### config.mk
export PLATFORM = ihp-sg13g2
export DESIGN_NAME = uart_fifo_unit
export DESIGN_NICKNAME = d
export VERILOG_FILES = /design/src/rtl/uart_pkg.sv /design/src/rtl/uart_sync_fifo.sv /design/src/rtl/uart_fifo_unit.sv
export SDC_FILE = /design/constraint.sdc
export NUM_CORES = 1
export LEC_CHECK = 0
export BUFFER_PORTS_ARGS = -buffer_cell sg13g2_buf_2
export CAP_MARGIN = 20
export CELL_PAD_IN_SITES_DETAIL_PLACEMENT = 1
export CELL_PAD_IN_SITES_GLOBAL_PLACEMENT = 2
export CORE_ASPECT_RATIO = 1.1
export CORE_UTILIZATION = 48
export CTS_BUF_LIST = sg13g2_buf_2
export CTS_CLUSTER_DIAMETER = 60
export DETAILED_ROUTE_END_ITERATION = 7
export PLACE_DENSITY = 0.82
export SLEW_MARGIN = 20
export SYNTH_ARGS = -nofsm -noshare
export SYNTH_HDL_FRONTEND = slang
export SYNTH_SLANG_ARGS = --single-unit
### constraint.sdc
create_clock -name clk -period 2.1 [get_ports clk]
set_clock_uncertainty 0.15 [all_clocks]
set_input_delay 0.21 -clock clk [delete_from_list [all_inputs] [get_ports clk]]
set_output_delay 0.21 -clock clk [all_outputs]
set_load 0.005 [all_outputs]
### src/rtl/uart_pkg.sv
// Shared types and frame constants for the buffered UART unit.
package uart_pkg;

  localparam int   DATA_BITS  = 8;
  localparam int   STOP_BITS  = 1;
  localparam logic IDLE_LEVEL = 1'b1;

  typedef enum logic       {REQ_IDLE, REQ_PEND}                  req_state_t;
  typedef enum logic [1:0] {TX_IDLE, TX_START, TX_DATA, TX_STOP} tx_state_t;
  typedef enum logic [1:0] {RX_IDLE, RX_START, RX_DATA, RX_STOP} rx_state_t;

endpackage

### src/rtl/uart_sync_fifo.sv
// Synchronous FIFO with wrap-bit pointers; dout shows the head entry (fall-through).
module uart_sync_fifo #(
  parameter int WIDTH = 8,
  parameter int DEPTH = 16
) (
  input  logic             clk,
  input  logic             rstn,
  input  logic             push_i,
  input  logic             pop_i,
  input  logic [WIDTH-1:0] din_i,
  output logic [WIDTH-1:0] dout_o,
  output logic             full_o,
  output logic             empty_o
);

  localparam int AW = $clog2(DEPTH);

  logic [AW:0]      wr_q, rd_q;
  logic [WIDTH-1:0] mem_q [DEPTH];
  logic             do_push, do_pop;

  assign empty_o = (wr_q == rd_q);
  assign full_o  = (wr_q[AW] != rd_q[AW]) && (wr_q[AW-1:0] == rd_q[AW-1:0]);
  assign dout_o  = mem_q[rd_q[AW-1:0]];

  // A push into a full FIFO is accepted only when the head leaves in the same cycle.
  assign do_pop  = pop_i & ~empty_o;
  assign do_push = push_i & (~full_o | do_pop);

  always_ff @(posedge clk or negedge rstn) begin
    if (!rstn) begin
      wr_q <= '0;
      rd_q <= '0;
    end else begin
      if (do_push) wr_q <= wr_q + 1'b1;
      if (do_pop)  rd_q <= rd_q + 1'b1;
    end
  end

  always_ff @(posedge clk) begin
    if (do_push) mem_q[wr_q[AW-1:0]] <= din_i;
  end

endmodule

### src/rtl/uart_fifo_unit.sv
// Buffered 8N1 UART: go/done/rors request port to the controller, RX/TX FIFOs, sticky errors.
module uart_fifo_unit
  import uart_pkg::*;
#(
  parameter int CLK_PER_HALF_BIT = 5208,
  parameter int RX_DEPTH         = 16,
  parameter int TX_DEPTH         = 16
) (
  input  logic       clk,
  input  logic       rstn,
  input  logic       go,
  input  logic       rors,
  input  logic [7:0] txdata,
  output logic       done,
  output logic [7:0] rxdata,
  output logic       rx_empty,
  output logic       tx_full,
  input  logic       err_clr,
  output logic       frame_err,
  output logic       overrun,
  output logic       txd,
  input  logic       rxd
);

  localparam int BIT_CYC = 2 * CLK_PER_HALF_BIT;
  localparam int CW      = $clog2(BIT_CYC) + 1;
  localparam logic [CW-1:0] BIT_LAST  = CW'(BIT_CYC - 1);
  localparam logic [CW-1:0] HALF_LAST = CW'(CLK_PER_HALF_BIT - 1);
  localparam logic [CW-1:0] CNT_ONE   = CW'(1);
  localparam logic [2:0]    IDX_LAST  = 3'(DATA_BITS - 1);

  // FIFO hookup
  logic       tx_push, tx_pop, tx_empty, tx_full_w;
  logic       rx_push, rx_pop, rx_full, rx_empty_w;
  logic [7:0] tx_dout, rx_dout;
  logic [7:0] txbyte_q, txbyte_d, rx_sh_q, rx_sh_d;

  uart_sync_fifo #(.WIDTH(8), .DEPTH(TX_DEPTH)) u_tx_fifo (
    .clk(clk), .rstn(rstn), .push_i(tx_push), .pop_i(tx_pop), .din_i(txbyte_q),
    .dout_o(tx_dout), .full_o(tx_full_w), .empty_o(tx_empty)
  );

  uart_sync_fifo #(.WIDTH(8), .DEPTH(RX_DEPTH)) u_rx_fifo (
    .clk(clk), .rstn(rstn), .push_i(rx_push), .pop_i(rx_pop), .din_i(rx_sh_q),
    .dout_o(rx_dout), .full_o(rx_full), .empty_o(rx_empty_w)
  );

  assign tx_full  = tx_full_w;
  assign rx_empty = rx_empty_w;

  // Request handshake
  req_state_t req_q, req_d;
  logic       rors_q, rors_d;
  logic [7:0] rxdata_q, rxdata_d;

  always_comb begin
    req_d    = req_q;
    rors_d   = rors_q;
    txbyte_d = txbyte_q;
    rxdata_d = rxdata_q;
    tx_push  = 1'b0;
    rx_pop   = 1'b0;
    done     = 1'b0;
    case (req_q)
      REQ_IDLE: if (go) begin
        rors_d = rors;
        if (!rors) txbyte_d = txdata;
        req_d = REQ_PEND;
      end
      REQ_PEND: begin
        if (!rors_q && !tx_full_w) begin
          tx_push = 1'b1;
          done    = 1'b1;
          req_d   = REQ_IDLE;
        end else if (rors_q && !rx_empty_w) begin
          rx_pop   = 1'b1;
          rxdata_d = rx_dout;
          done     = 1'b1;
          req_d    = REQ_IDLE;
        end
      end
      default: req_d = REQ_IDLE;
    endcase
  end

  // The popped byte is forwarded in the done cycle, then held by the register.
  assign rxdata = rx_pop ? rx_dout : rxdata_q;

  // TX engine
  tx_state_t     tx_q, tx_d;
  logic [CW-1:0] tx_cnt_q, tx_cnt_d;
  logic [2:0]    tx_bit_q, tx_bit_d;
  logic [7:0]    tx_sh_q, tx_sh_d;
  logic          txd_q, txd_d;

  always_comb begin
    tx_d     = tx_q;
    tx_cnt_d = tx_cnt_q;
    tx_bit_d = tx_bit_q;
    tx_sh_d  = tx_sh_q;
    txd_d    = txd_q;
    tx_pop   = 1'b0;
    case (tx_q)
      TX_IDLE: begin
        txd_d = IDLE_LEVEL;
        if (!tx_empty) begin
          tx_pop   = 1'b1;
          tx_sh_d  = tx_dout;
          txd_d    = ~IDLE_LEVEL;
          tx_cnt_d = '0;
          tx_d     = TX_START;
        end
      end
      TX_START: begin
        if (tx_cnt_q == BIT_LAST) begin
          tx_cnt_d = '0;
          txd_d    = tx_sh_q[0];
          tx_sh_d  = tx_sh_q >> 1;
          tx_bit_d = '0;
          tx_d     = TX_DATA;
        end else tx_cnt_d = tx_cnt_q + CNT_ONE;
      end
      TX_DATA: begin
        if (tx_cnt_q == BIT_LAST) begin
          tx_cnt_d = '0;
          if (tx_bit_q == IDX_LAST) begin
            txd_d = IDLE_LEVEL;
            tx_d  = TX_STOP;
          end else begin
            txd_d    = tx_sh_q[0];
            tx_sh_d  = tx_sh_q >> 1;
            tx_bit_d = tx_bit_q + 3'd1;
          end
        end else tx_cnt_d = tx_cnt_q + CNT_ONE;
      end
      TX_STOP: begin
        if (tx_cnt_q == BIT_LAST) begin
          tx_cnt_d = '0;
          // Chain straight into the next start bit so queued frames are gap-free.
          if (!tx_empty) begin
            tx_pop  = 1'b1;
            tx_sh_d = tx_dout;
            txd_d   = ~IDLE_LEVEL;
            tx_d    = TX_START;
          end else tx_d = TX_IDLE;
        end else tx_cnt_d = tx_cnt_q + CNT_ONE;
      end
      default: tx_d = TX_IDLE;
    endcase
  end

  assign txd = txd_q;

  // RX engine
  rx_state_t     rx_q, rx_d;
  logic [CW-1:0] rx_cnt_q, rx_cnt_d;
  logic [2:0]    rx_bit_q, rx_bit_d;
  logic          rx_s1_q, rx_s2_q, rx_s3_q;
  logic          fe_set, ov_set, frame_err_q, overrun_q;

  always_comb begin
    rx_d     = rx_q;
    rx_cnt_d = rx_cnt_q;
    rx_bit_d = rx_bit_q;
    rx_sh_d  = rx_sh_q;
    rx_push  = 1'b0;
    fe_set   = 1'b0;
    ov_set   = 1'b0;
    case (rx_q)
      RX_IDLE: if (rx_s3_q && !rx_s2_q) begin
        rx_cnt_d = '0;
        rx_d     = RX_START;
      end
      RX_START: begin
        if (rx_cnt_q == HALF_LAST) begin
          rx_cnt_d = '0;
          rx_bit_d = '0;
          rx_d     = rx_s2_q ? RX_IDLE : RX_DATA;
        end else rx_cnt_d = rx_cnt_q + CNT_ONE;
      end
      RX_DATA: begin
        if (rx_cnt_q == BIT_LAST) begin
          rx_cnt_d = '0;
          rx_sh_d  = {rx_s2_q, rx_sh_q[7:1]};
          if (rx_bit_q == IDX_LAST) rx_d = RX_STOP;
          else                      rx_bit_d = rx_bit_q + 3'd1;
        end else rx_cnt_d = rx_cnt_q + CNT_ONE;
      end
      RX_STOP: begin
        if (rx_cnt_q == BIT_LAST) begin
          rx_cnt_d = '0;
          rx_d     = RX_IDLE;
          if (!rx_s2_q)     fe_set  = 1'b1;
          else if (rx_full) ov_set  = 1'b1;
          else              rx_push = 1'b1;
        end else rx_cnt_d = rx_cnt_q + CNT_ONE;
      end
      default: rx_d = RX_IDLE;
    endcase
  end

  assign frame_err = frame_err_q;
  assign overrun   = overrun_q;

  always_ff @(posedge clk or negedge rstn) begin
    if (!rstn) begin
      req_q       <= REQ_IDLE;
      rors_q      <= 1'b0;
      txbyte_q    <= '0;
      rxdata_q    <= '0;
      tx_q        <= TX_IDLE;
      tx_cnt_q    <= '0;
      tx_bit_q    <= '0;
      tx_sh_q     <= '0;
      txd_q       <= IDLE_LEVEL;
      rx_q        <= RX_IDLE;
      rx_cnt_q    <= '0;
      rx_bit_q    <= '0;
      rx_sh_q     <= '0;
      rx_s1_q     <= IDLE_LEVEL;
      rx_s2_q     <= IDLE_LEVEL;
      rx_s3_q     <= IDLE_LEVEL;
      frame_err_q <= 1'b0;
      overrun_q   <= 1'b0;
    end else begin
      req_q       <= req_d;
      rors_q      <= rors_d;
      txbyte_q    <= txbyte_d;
      rxdata_q    <= rxdata_d;
      tx_q        <= tx_d;
      tx_cnt_q    <= tx_cnt_d;
      tx_bit_q    <= tx_bit_d;
      tx_sh_q     <= tx_sh_d;
      txd_q       <= txd_d;
      rx_q        <= rx_d;
      rx_cnt_q    <= rx_cnt_d;
      rx_bit_q    <= rx_bit_d;
      rx_sh_q     <= rx_sh_d;
      rx_s1_q     <= rxd;
      rx_s2_q     <= rx_s1_q;
      rx_s3_q     <= rx_s2_q;
      // A new error event outranks a simultaneous clear.
      frame_err_q <= fe_set | (frame_err_q & ~err_clr);
      overrun_q   <= ov_set | (overrun_q & ~err_clr);
    end
  end

endmodule

==> metrics.md, run 1 <==
| Metric | Value |
|---|---|
| Initial antenna violation count | 1 |
| Hold Violations, Final | 0 |
| Die area | 83600 um2 |
| Ant. Diodes | 0 |
| Clock buffer depth | 3 |
| Reg-to-Reg End | u_tx_fifo.mem_q[6][5] |
| First-pass GRT wire length | just over 80 mm |
| Synth area leader | dfrbpq_1 |
| Max-slew violations | 0 |
| Layout Nets | 1617 |
| Yosys warnings | 1 |
| Seq cells post-synth | about 360 |
| Mapped Cells | 1231 |
| Commonest non-fill, non-tap cell in the layout | dfrbpq_1 |
| GRT Total Usage | 8.20% |
| Final setup fails | 0 |
| CP required | 1740 ps |
| Cell variety after synth | 34 |
| DR iter-0 viols | 392 |
| Crit. End Element | output port |
| CTS tree | built |
| GR Metal3 Demand/Resource | 12.3% |
| Number of global-route vias before repair | 11.2k |
| Post-DR vias/cell | 6.23 |
| Synth Flop Type | dfrbpq_1 |
| Grt ovf | 0 |
| Critical Path Sink | rxdata[5] |
| Most frequent cells in the layout | dfrbpq_1, mux2_1, tiehi, buf_2, buf_1 |
| Worst-path clk slew | 90 ps |
| Post-DP HPWL | 37.9 mm |
| Rows | 70 |
| Drt wl/cell | 31.8 um |
| Chip Width | 277 um |
| Worst hold path class | reg -> reg |
| LEAKAGE | ~1900 nW |
| Final TNS setup | 0 ps |
| Port Buf Inserts | 27 |
| Post-Place Cells | 1514 |
| Metal4 Use GR | 0% |
| Reg-to-reg slack, setup | 130 ps |
| Worst-path fanout max | 6 |
| Post-route ant nets | 0 |
| Synthesized cell area | 31000 um2 |
| Top-Level Pins | 28 |
| Critical Path Start | u_rx_fifo.rd_q[0] |
| # DRC | 0 |
| Tmin final | 2020 ps |
| Status | completed |
| Tap cell count | 0 |
| Rel. slew slack | 64.6% |
| Gpl congestion | 0.450 |
| Fin util | 53.4% |
| Period utilization | 96.0% |
| Clk Latency, worst-skew pair | 500 ps |
| Max Clk Rate | 496 MHz |
| Area grow syn2layout | 10.2% |
| Share of layout cells above drive strength 1 | 11.0% |
| Finished Layout Cells | 1624 |
| Root Driver | buf_2 |
| Register area share after synthesis | 56.2% |
| Max cap viols | 0 |
| Pwr Density | 511 nW/um2 |
| Top Usage Layer GRT | Metal2 |
| R2R depth | 5 |
| CP Class | reg -> out |
| CORE AREA | 64000 um2 |
| WP data arrival | about 1700 ps |
| Detailed Route WL | 51.7 mm |
| RSZ-0062 raised after global routing | yes |
| Metal2 GRT Util | 21.4% |
| Via count | 10.1k |
| H-tree depth | 3 |
| Largest cells by area after synthesis | dfrbpq_1, mux2_1, mux4_1, buf_1, nor4_2 |
| Initial core utilization | 48.4% |
| VDD IR max | 0.00537 V |
| Total CTS buffers | between 50 and 60 |
| Total Power | 17.5 mW |
| Die Y | 302 um |
| Clk sinks | 356 |
| RR Startpoint | u_tx_fifo.wr_q[0] |
| Pins over their fanout limit | 0 |
| Mean Syn Cell Area | roughly 25 um2 |
| Slew at the pin closest to its max-slew limit | 887 ps |
| Largest net degree at the start of global routing | 9 |
| Top cell type's share of synthesized area | 56.2% |
| DR pass1 iterations | 4 |
| Type of origin of the critical path | register |
## critical path, cell delays in order (launching register included)
cell and delay, ps:
dfrbpq_2 250, buf_8 110, buf_16 80, mux4_1 230, mux4_1 250, mux2_1 140, buf_2 80
## state kept, by name, indices dropped and copies added (netlist names), 8 cells and up
| signal | cells |
|---|---|
| u_rx_fifo.mem_q | 128 |
| u_tx_fifo.mem_q | 128 |
| rx_cnt_q | 15 |
| tx_cnt_q | 15 |
| rx_sh_q | 8 |
| rxdata_q | 8 |
| tx_sh_q | 8 |
| txbyte_q | 8 |
## layout make-up
cell class,count,area (um2)
Multi-Input combinational cell,716,12100
Clock buffer,65,590
Inverter,22,120
Tie cell,256,1860
Sequential cell,356,17400
Clock inverter,16,129
Timing Repair Buffer,193,1910
Fill cell,3806,29800
## cell families (layout without fill, tap and decap cells)
family / after synthesis / in the layout / synth area share (%)
muxes: 379 / 379 / 27.3
DFF: 356 / 356 / 56.2
and+or+nand+nor: 222 / 222 / 7.53
buffers and inverters: 158 / 296 / 4.73
AOI/OAI and AO/OA: 76 / 76 / 2.40
xor gates and xnor gates: 39 / 39 / 1.83
other: 1 / 256 / 0.0234
## through the flow
stage | setup slack [ps] | instance area (um2) | hold slack (ps)
final | 83.2 | 34200 | 66.2
after floorplan | 510 | 32900 | 33.6
after CTS | 16.1 | 33900 | 65.3
after detailed placement | 68.1 | 32800 | 41.8
after global routing | -74.1 | 34200 | 19.3
after global placement | 83.2 | 32800 | 40.7
## worst min-delay path by stage
stage | startpoint | end | slack, ps | cells after the start
after floorplan | rx_s1_q | rx_s2_q | 30 | 0
after global placement | rx_s1_q | rx_s2_q | 40 | 0
after detailed placement | rx_s1_q | rx_s2_q | 40 | 0
after CTS | rx_s1_q | rx_s2_q | 70 | 0
after global routing | txdata[4] | txbyte_q[4] | 20 | 3
final | rx_s1_q | rx_s2_q | 70 | 0
## Yosys cell counts, types with 7 or more instances
cell and instances:
a21oi_1 27, and2_1 8, and3_1 10, and4_1 7, buf_1 68, buf_2 33, buf_4 30, dfrbpq_1 356
inv_1 22, mux2_1 300, mux4_1 79, nand2_1 37, nand2b_1 16, nand3_1 25, nand4_1 23, nor2_1 32
nor2b_1 7, nor3_1 13, nor4_1 9, nor4_2 21, o21ai_1 33, xnor2_1 23, xor2_1 16
## metal layers
metal | wire, um | up-vias
Metal2 | 29900 | 4759
Metal5 | 21 | -
Metal4 | 285 | 5
Metal3 | 21500 | 56
Metal1 | - | 5304
## report_power, final
group / switching, mW / internal, mW
registers: 0.562 / 11.0
clock network: 1.54 / 0.660
logic: 1.66 / 2.07
total: 3.76 / 13.7
## what timing repair did
| item | 4_1_cts | 5_1_grt |
|---|---|---|
| pin swaps | 0 | 7 |
| setup buffers | 3 | 12 |
| gates cloned | 0 | 0 |
| gates resized for setup | 25 | 7 |
| hold endpoints to repair | 24 | 0 |
| setup endpoints to repair | 9 | 83 |
| hold buffers | 14 | 0 |
No activity file was read; power rests on OpenSTA's default activity.
==> inputs of run 2 (changes only) <==
CTS_BUF_LIST = sg13g2_buf_8   (was sg13g2_buf_2)
==> run 2 against run 1 <==
Net effect:
- final cell count shrank 0.55%
- first-iteration DRC count shrank 7.9%
- non-clock buffer count fell by 9
- sequential power hardly changed
- critical path type is now reg -> reg
- critical endpoint is now u_tx_fifo.mem_q[6][2]
==> metrics.md, run 2 (synthesis gave the netlist of run 1 again) <==
| Metric | Value |
|---|---|
| Status | completed |
| Gpl congestion | 0.450 |
| CORE AREA | 64000 um2 |
| CTS tree | built |
| Total Metal4 wirelength after detailed routing | 290 um |
| H-tree depth | 3 |
| Worst-path clk slew | about 30 ps |
| Drt wl/cell | 32.1 um |
| Crit. End Element | register |
| Initial core utilization | 48.4% |
| DR WL Metal3 | 21.5 mm |
| Worst-path fanout max | 8 |
| Final setup fails | 0 |
| Fin util | 54.5% |
| Tap cell count | 0 |
| Tmin final | 1980 ps |
| Number of global-route vias before repair | 11.2k |
| Final hold slack | 46.9 ps |
| Post-DP HPWL | 37.9 mm |
| Share of layout cells above drive strength 1 | between 10% and 20% |
| CP required | between 2000 and 2500 ps |
| Slew at the pin closest to its max-slew limit | 904 ps |
| Clock buffer depth | 3 |
| Period utilization | between 90% and 100% |
| Pwr Density | 561 nW/um2 |
| WL Metal2 | approximately 30 mm |
| Die area | 83600 um2 |
| WP data arrival | 2020 ps |
| Rows | 70 |
| Max-slew violations | 0 |
| Largest net degree at the start of global routing | 9 |
| Worst hold path class | reg -> reg |
| Rel. slew slack | 63.9% |
| Max cap viols | 0 |
| Via count | 10.2k |
| LEAKAGE | 1900 nW |
| Ant. Diodes | 0 |
| Chip Width | roughly 280 um |
| Grt ovf | 0 |
| Detailed Route WL | 51.8 mm |
| Most frequent cells in the layout | dfrbpq_1, mux2_1, tiehi, buf_1, mux4_1 |
| Type of origin of the critical path | register |
| VDD IR max | slightly above 0.006 V |
| Total CTS buffers | 58 |
| # DRC | 0 |
| Hold Violations, Final | 0 |
| Initial antenna violation count | 0 |
| Clk sinks | roughly 360 |
| Clk Latency, worst-skew pair | between 300 and 400 ps |
| Die Y | 302 um |
| CP Class | reg -> reg |
| Post-DR vias/cell | about 6.3 |
| Area grow syn2layout | 12.5% |
| Layout Nets | 1608 |
| Max Clk Rate | 504 MHz |
| Root Driver | buf_8 |
| RSZ-0062 raised after global routing | no |
| DR iter-0 viols | 361 |
| Post-route ant nets | 0 |
| Top-Level Pins | 28 |
| GRT Total Usage | 8.20% |
| DR pass1 iterations | 4 |
| Pins over their fanout limit | 0 |
| Final TNS setup | 0 ps |
| Port Buf Inserts | 27 |
| Commonest non-fill, non-tap cell in the layout | dfrbpq_1 |
| First-pass GRT wire length | between 80 and 90 mm |
[run 2: cell count changes in the layout (fill, tap and decap cells not counted), sizes merged]
cell	before	now
dlygate4sd3	14	13
buf	244	237
inv	38	37
[run 2: stage by stage]
stage / std cells / power, mW / area [um2] / setup slack [ps]
2_1_floorplan: 1486 / 14.6 / 32900 / 510
3_3_place_gp: 1514 / 15.4 / 32800 / 83.2
3_5_place_dp: 1514 / 15.5 / 32800 / 68.1
4_1_cts: 1608 / 19.6 / 34700 / 4.42
5_1_grt: 1615 / 20.3 / 34900 / 2.96
6_report: 1615 / 19.6 / 34900 / 115
[run 2: worst paths after layout]
| kind | end | slack (ps) | depth (start not counted) | start |
|---|---|---|---|---|
| max | u_tx_fifo.mem_q[6][2] | 120 | 5 | u_tx_fifo.rd_q[3] |
| min | rx_s2_q | 50 | 0 | rx_s1_q |
| max reg2reg | u_tx_fifo.mem_q[6][2] | 120 | 5 | u_tx_fifo.rd_q[3] |
| min reg2reg | rx_s2_q | 50 | 0 | rx_s1_q |
| max in group asynchronous | rxdata_q[5] | 760 | 5 | rstn |
| min in group asynchronous | tx_sh_q[0] | 360 | 2 | rstn |
[run 2: routing by layer]
layer,GRT usage (%),vias up,share of wire (%)
Metal1,-,5322,-
Metal5,0,-,0
Metal3,12.3,44,41
Metal2,21.3,4817,58
Metal4,0.0935,0,0.56
[run 2: critical path, cell delays in order, from the launching register on]
cell and delay (ps):
dfrbpq_1 210, xnor2_1 120, and4_1 140, a21oi_2 180, nand4_1 780, mux2_1 280
[run 2: repair_timing]
| action | 4_1_cts | 5_1_grt |
|---|---|---|
| setup buffers | 0 | 7 |
| endpoints found under the setup margin | 8 | 78 |
| hold endpoints to repair | 16 | 0 |
| hold buffers | 13 | 0 |
| pin swaps | 0 | 5 |
| gates resized for setup | 8 | 6 |
[run 2: layout make-up]
class,count,area [um2]
timing repair buffer,184,1690
clock buffer,66,1560
clock inverter,15,118
inverter,22,120
fill,3742,29100
multi-input combinational,716,12100
sequential,356,17400
tie,256,1860
[run 2: where the power goes]
part	switching (mW)	internal, mW
Clock	1.80	2.35
Combinational	1.67	2.07
Sequential	0.565	11.1
==> inputs of run 3 (changes only) <==
clock period = 2.2 ns   (was 2.1 ns; I/O delays follow)
==> run 3 against run 2 <==
Net effect:
- via count shrank 1.7%
- global-route usage grew 0.054 points
- clock power shrank 13%
- combinational power shrank 5.9%
- total power shrank 6.4%
- critical path type is now reg -> out
- critical endpoint is now rxdata[5]
- largest cell class unchanged
==> metrics.md, run 3 (synthesis gave the netlist of run 1 again) <==
| Metric | Value |
|---|---|
| Final hold slack | 44.7 ps |
| DR iter-0 viols | approximately 400 |
| Most frequent cells in the layout | dfrbpq_1, mux2_1, tiehi, buf_1, mux4_1 |
| Sequential power share | roughly 61% |
| Final setup fails | 0 |
| Internal Dissipation | around 15 mW |
| LEAKAGE | 1920 nW |
| Die Y | 302 um |
| Initial antenna violation count | 0 |
| CTS tree | built |
| Number of global-route vias before repair | 11.2k |
| H-tree depth | 3 |
| Hold Violations, Final | 0 |
| Grt ovf | 0 |
| Tmin final | 2070 ps |
| VDD IR max | between 0.01 and 0.015 V |
| Post-DP HPWL | 38.1 mm |
| Rows | 70 |
| Critical path buffers and inverters | 2 |
| Initial core utilization | roughly 48% |
| Slowest Stage Delay on Critical Path | 320 ps |
| Slowest CP cell | dfrbpq_1 |
| First-pass GRT wire length | about 80 mm |
| Post-route ant nets | 0 |
| Tap cell count | 0 |
| Sw power | 3.77 mW |
| CP cell instances | buf_2 -> mux4_1 -> mux4_1 -> mux2_1 -> buf_2 |
| Drt wl/cell | 32.6 um |
| # DRC | 0 |
| Pins over their fanout limit | 0 |
| Net Sw Frac | between 20% and 30% |
| Clock buffer depth | 3 |
| Status | completed |
| Setup ws final | 128 ps |
| CP required | 1830 ps |
| Detailed Route WL | 51.8 mm |
| Die area | 83600 um2 |
| Gpl congestion | 0.448 |
| RSZ-0062 raised after global routing | no |
| Root Driver | buf_8 |
| CORE AREA | ~64000 um2 |
| Clock power frac | 19.8% |
| Period utilization | 94.2% |
| Top-Level Pins | 28 |
| Clk sinks | 356 |
| Rel. slew slack | 62.3% |
| Clk Latency, worst-skew pair | 300 ps |
| Max Clk Rate | 483 MHz |
| Type of origin of the critical path | register |
| Worst-path fanout max | 8 |
| Slew at the pin closest to its max-slew limit | 945 ps |
| Area grow syn2layout | 11.0% |
| Max cap viols | 0 |
| Share of layout cells above drive strength 1 | 9.51% |
| Chip Width | 277 um |
| Commonest non-fill, non-tap cell in the layout | dfrbpq_1 |
| Fill cells | 3704 |
| Combinational share of power | 19.2% |
| DR pass1 iterations | 4 |
| Largest net degree at the start of global routing | 9 |
| Pwr Density | between 500 and 600 nW/um2 |
| Post-DR vias/cell | ~6.3 |
| CP Class | reg -> out |
| Crit path max-delay family | multiplexers |
| Port Buf Inserts | 27 |
| Total CTS buffers | 57 |
| Setup Slack @ Placement | 149 ps |
| GRT Total Usage | between 8 and 9% |
| Ant. Diodes | 0 |
| Layout Nets | 1590 |
| Crit. End Element | output port |
| Worst-path clk slew | 30 ps |
| Final TNS setup | 0 ps |
| WP data arrival | around 1700 ps |
| Worst hold path class | reg -> reg |
| Max-slew violations | 0 |
| Total Power | ~18 mW |
| Via count | 10.0k |
[run 3: power by group through the flow]
stage,clock network [mW],registers [mW],logic [mW]
2_1_floorplan,0,11.0,2.99
3_3_place_gp,0,11.2,3.45
3_5_place_dp,0,11.3,3.51
4_1_cts,3.68,11.2,3.55
5_1_grt,3.93,11.3,3.83
6_report,3.62,11.2,3.52
[run 3: worst paths after layout]
kind | start | cells past startpoint | slack, ps | to
worst max-delay path | u_rx_fifo.rd_q[0] | 5 | 130 | rxdata[5]
worst min-delay path | rx_s1_q | 0 | 40 | rx_s2_q
worst max register to register | u_tx_fifo.rd_q[3] | 5 | 150 | u_tx_fifo.mem_q[13][3]
worst min register to register | rx_s1_q | 0 | 40 | rx_s2_q
max in group asynchronous | rstn | 5 | 920 | tx_cnt_q[3]
min in group asynchronous | rstn | 2 | 390 | tx_bit_q[1]
[run 3: per-layer routing]
layer	part of all wire [%]	global-route usage, %	up-vias	routed length (um)
Metal5	0	0	-	0
Metal4	0.50	0	0	258
Metal3	41	12.2	56	21400
Metal2	58	21.8	4688	30100
Metal1	-	-	5270	-
[run 3: repair_timing]
| action | CTS | global route |
|---|---|---|
| setup endpoints to repair | 7 | 19 |
| gates resized for setup | 2 | 7 |
| setup buffers | 0 | 2 |
| hold buffers | 12 | 1 |
| endpoints found under the hold margin | 13 | 2 |
[run 3: metrics by stage]
stage	area [um2]	instances	utilization (%)
floorplan	32900	1486	-
global placement	32700	1502	51.1
detailed placement	32700	1502	51.1
CTS	34400	1585	53.7
global route	34400	1588	53.8
finish	34400	1588	53.8
[run 3: final cells by class]
cell class	instances	area, um2	area share (%)
Clock buffer	58	1370	3.97
Clock inverter	13	92.5	0.269
Inverter	22	120	0.348
Multi-Input combinational cell	716	12100	35.1
Sequential cell	356	17400	50.7
Tie cell	256	1860	5.40
Timing Repair Buffer	167	1450	4.21
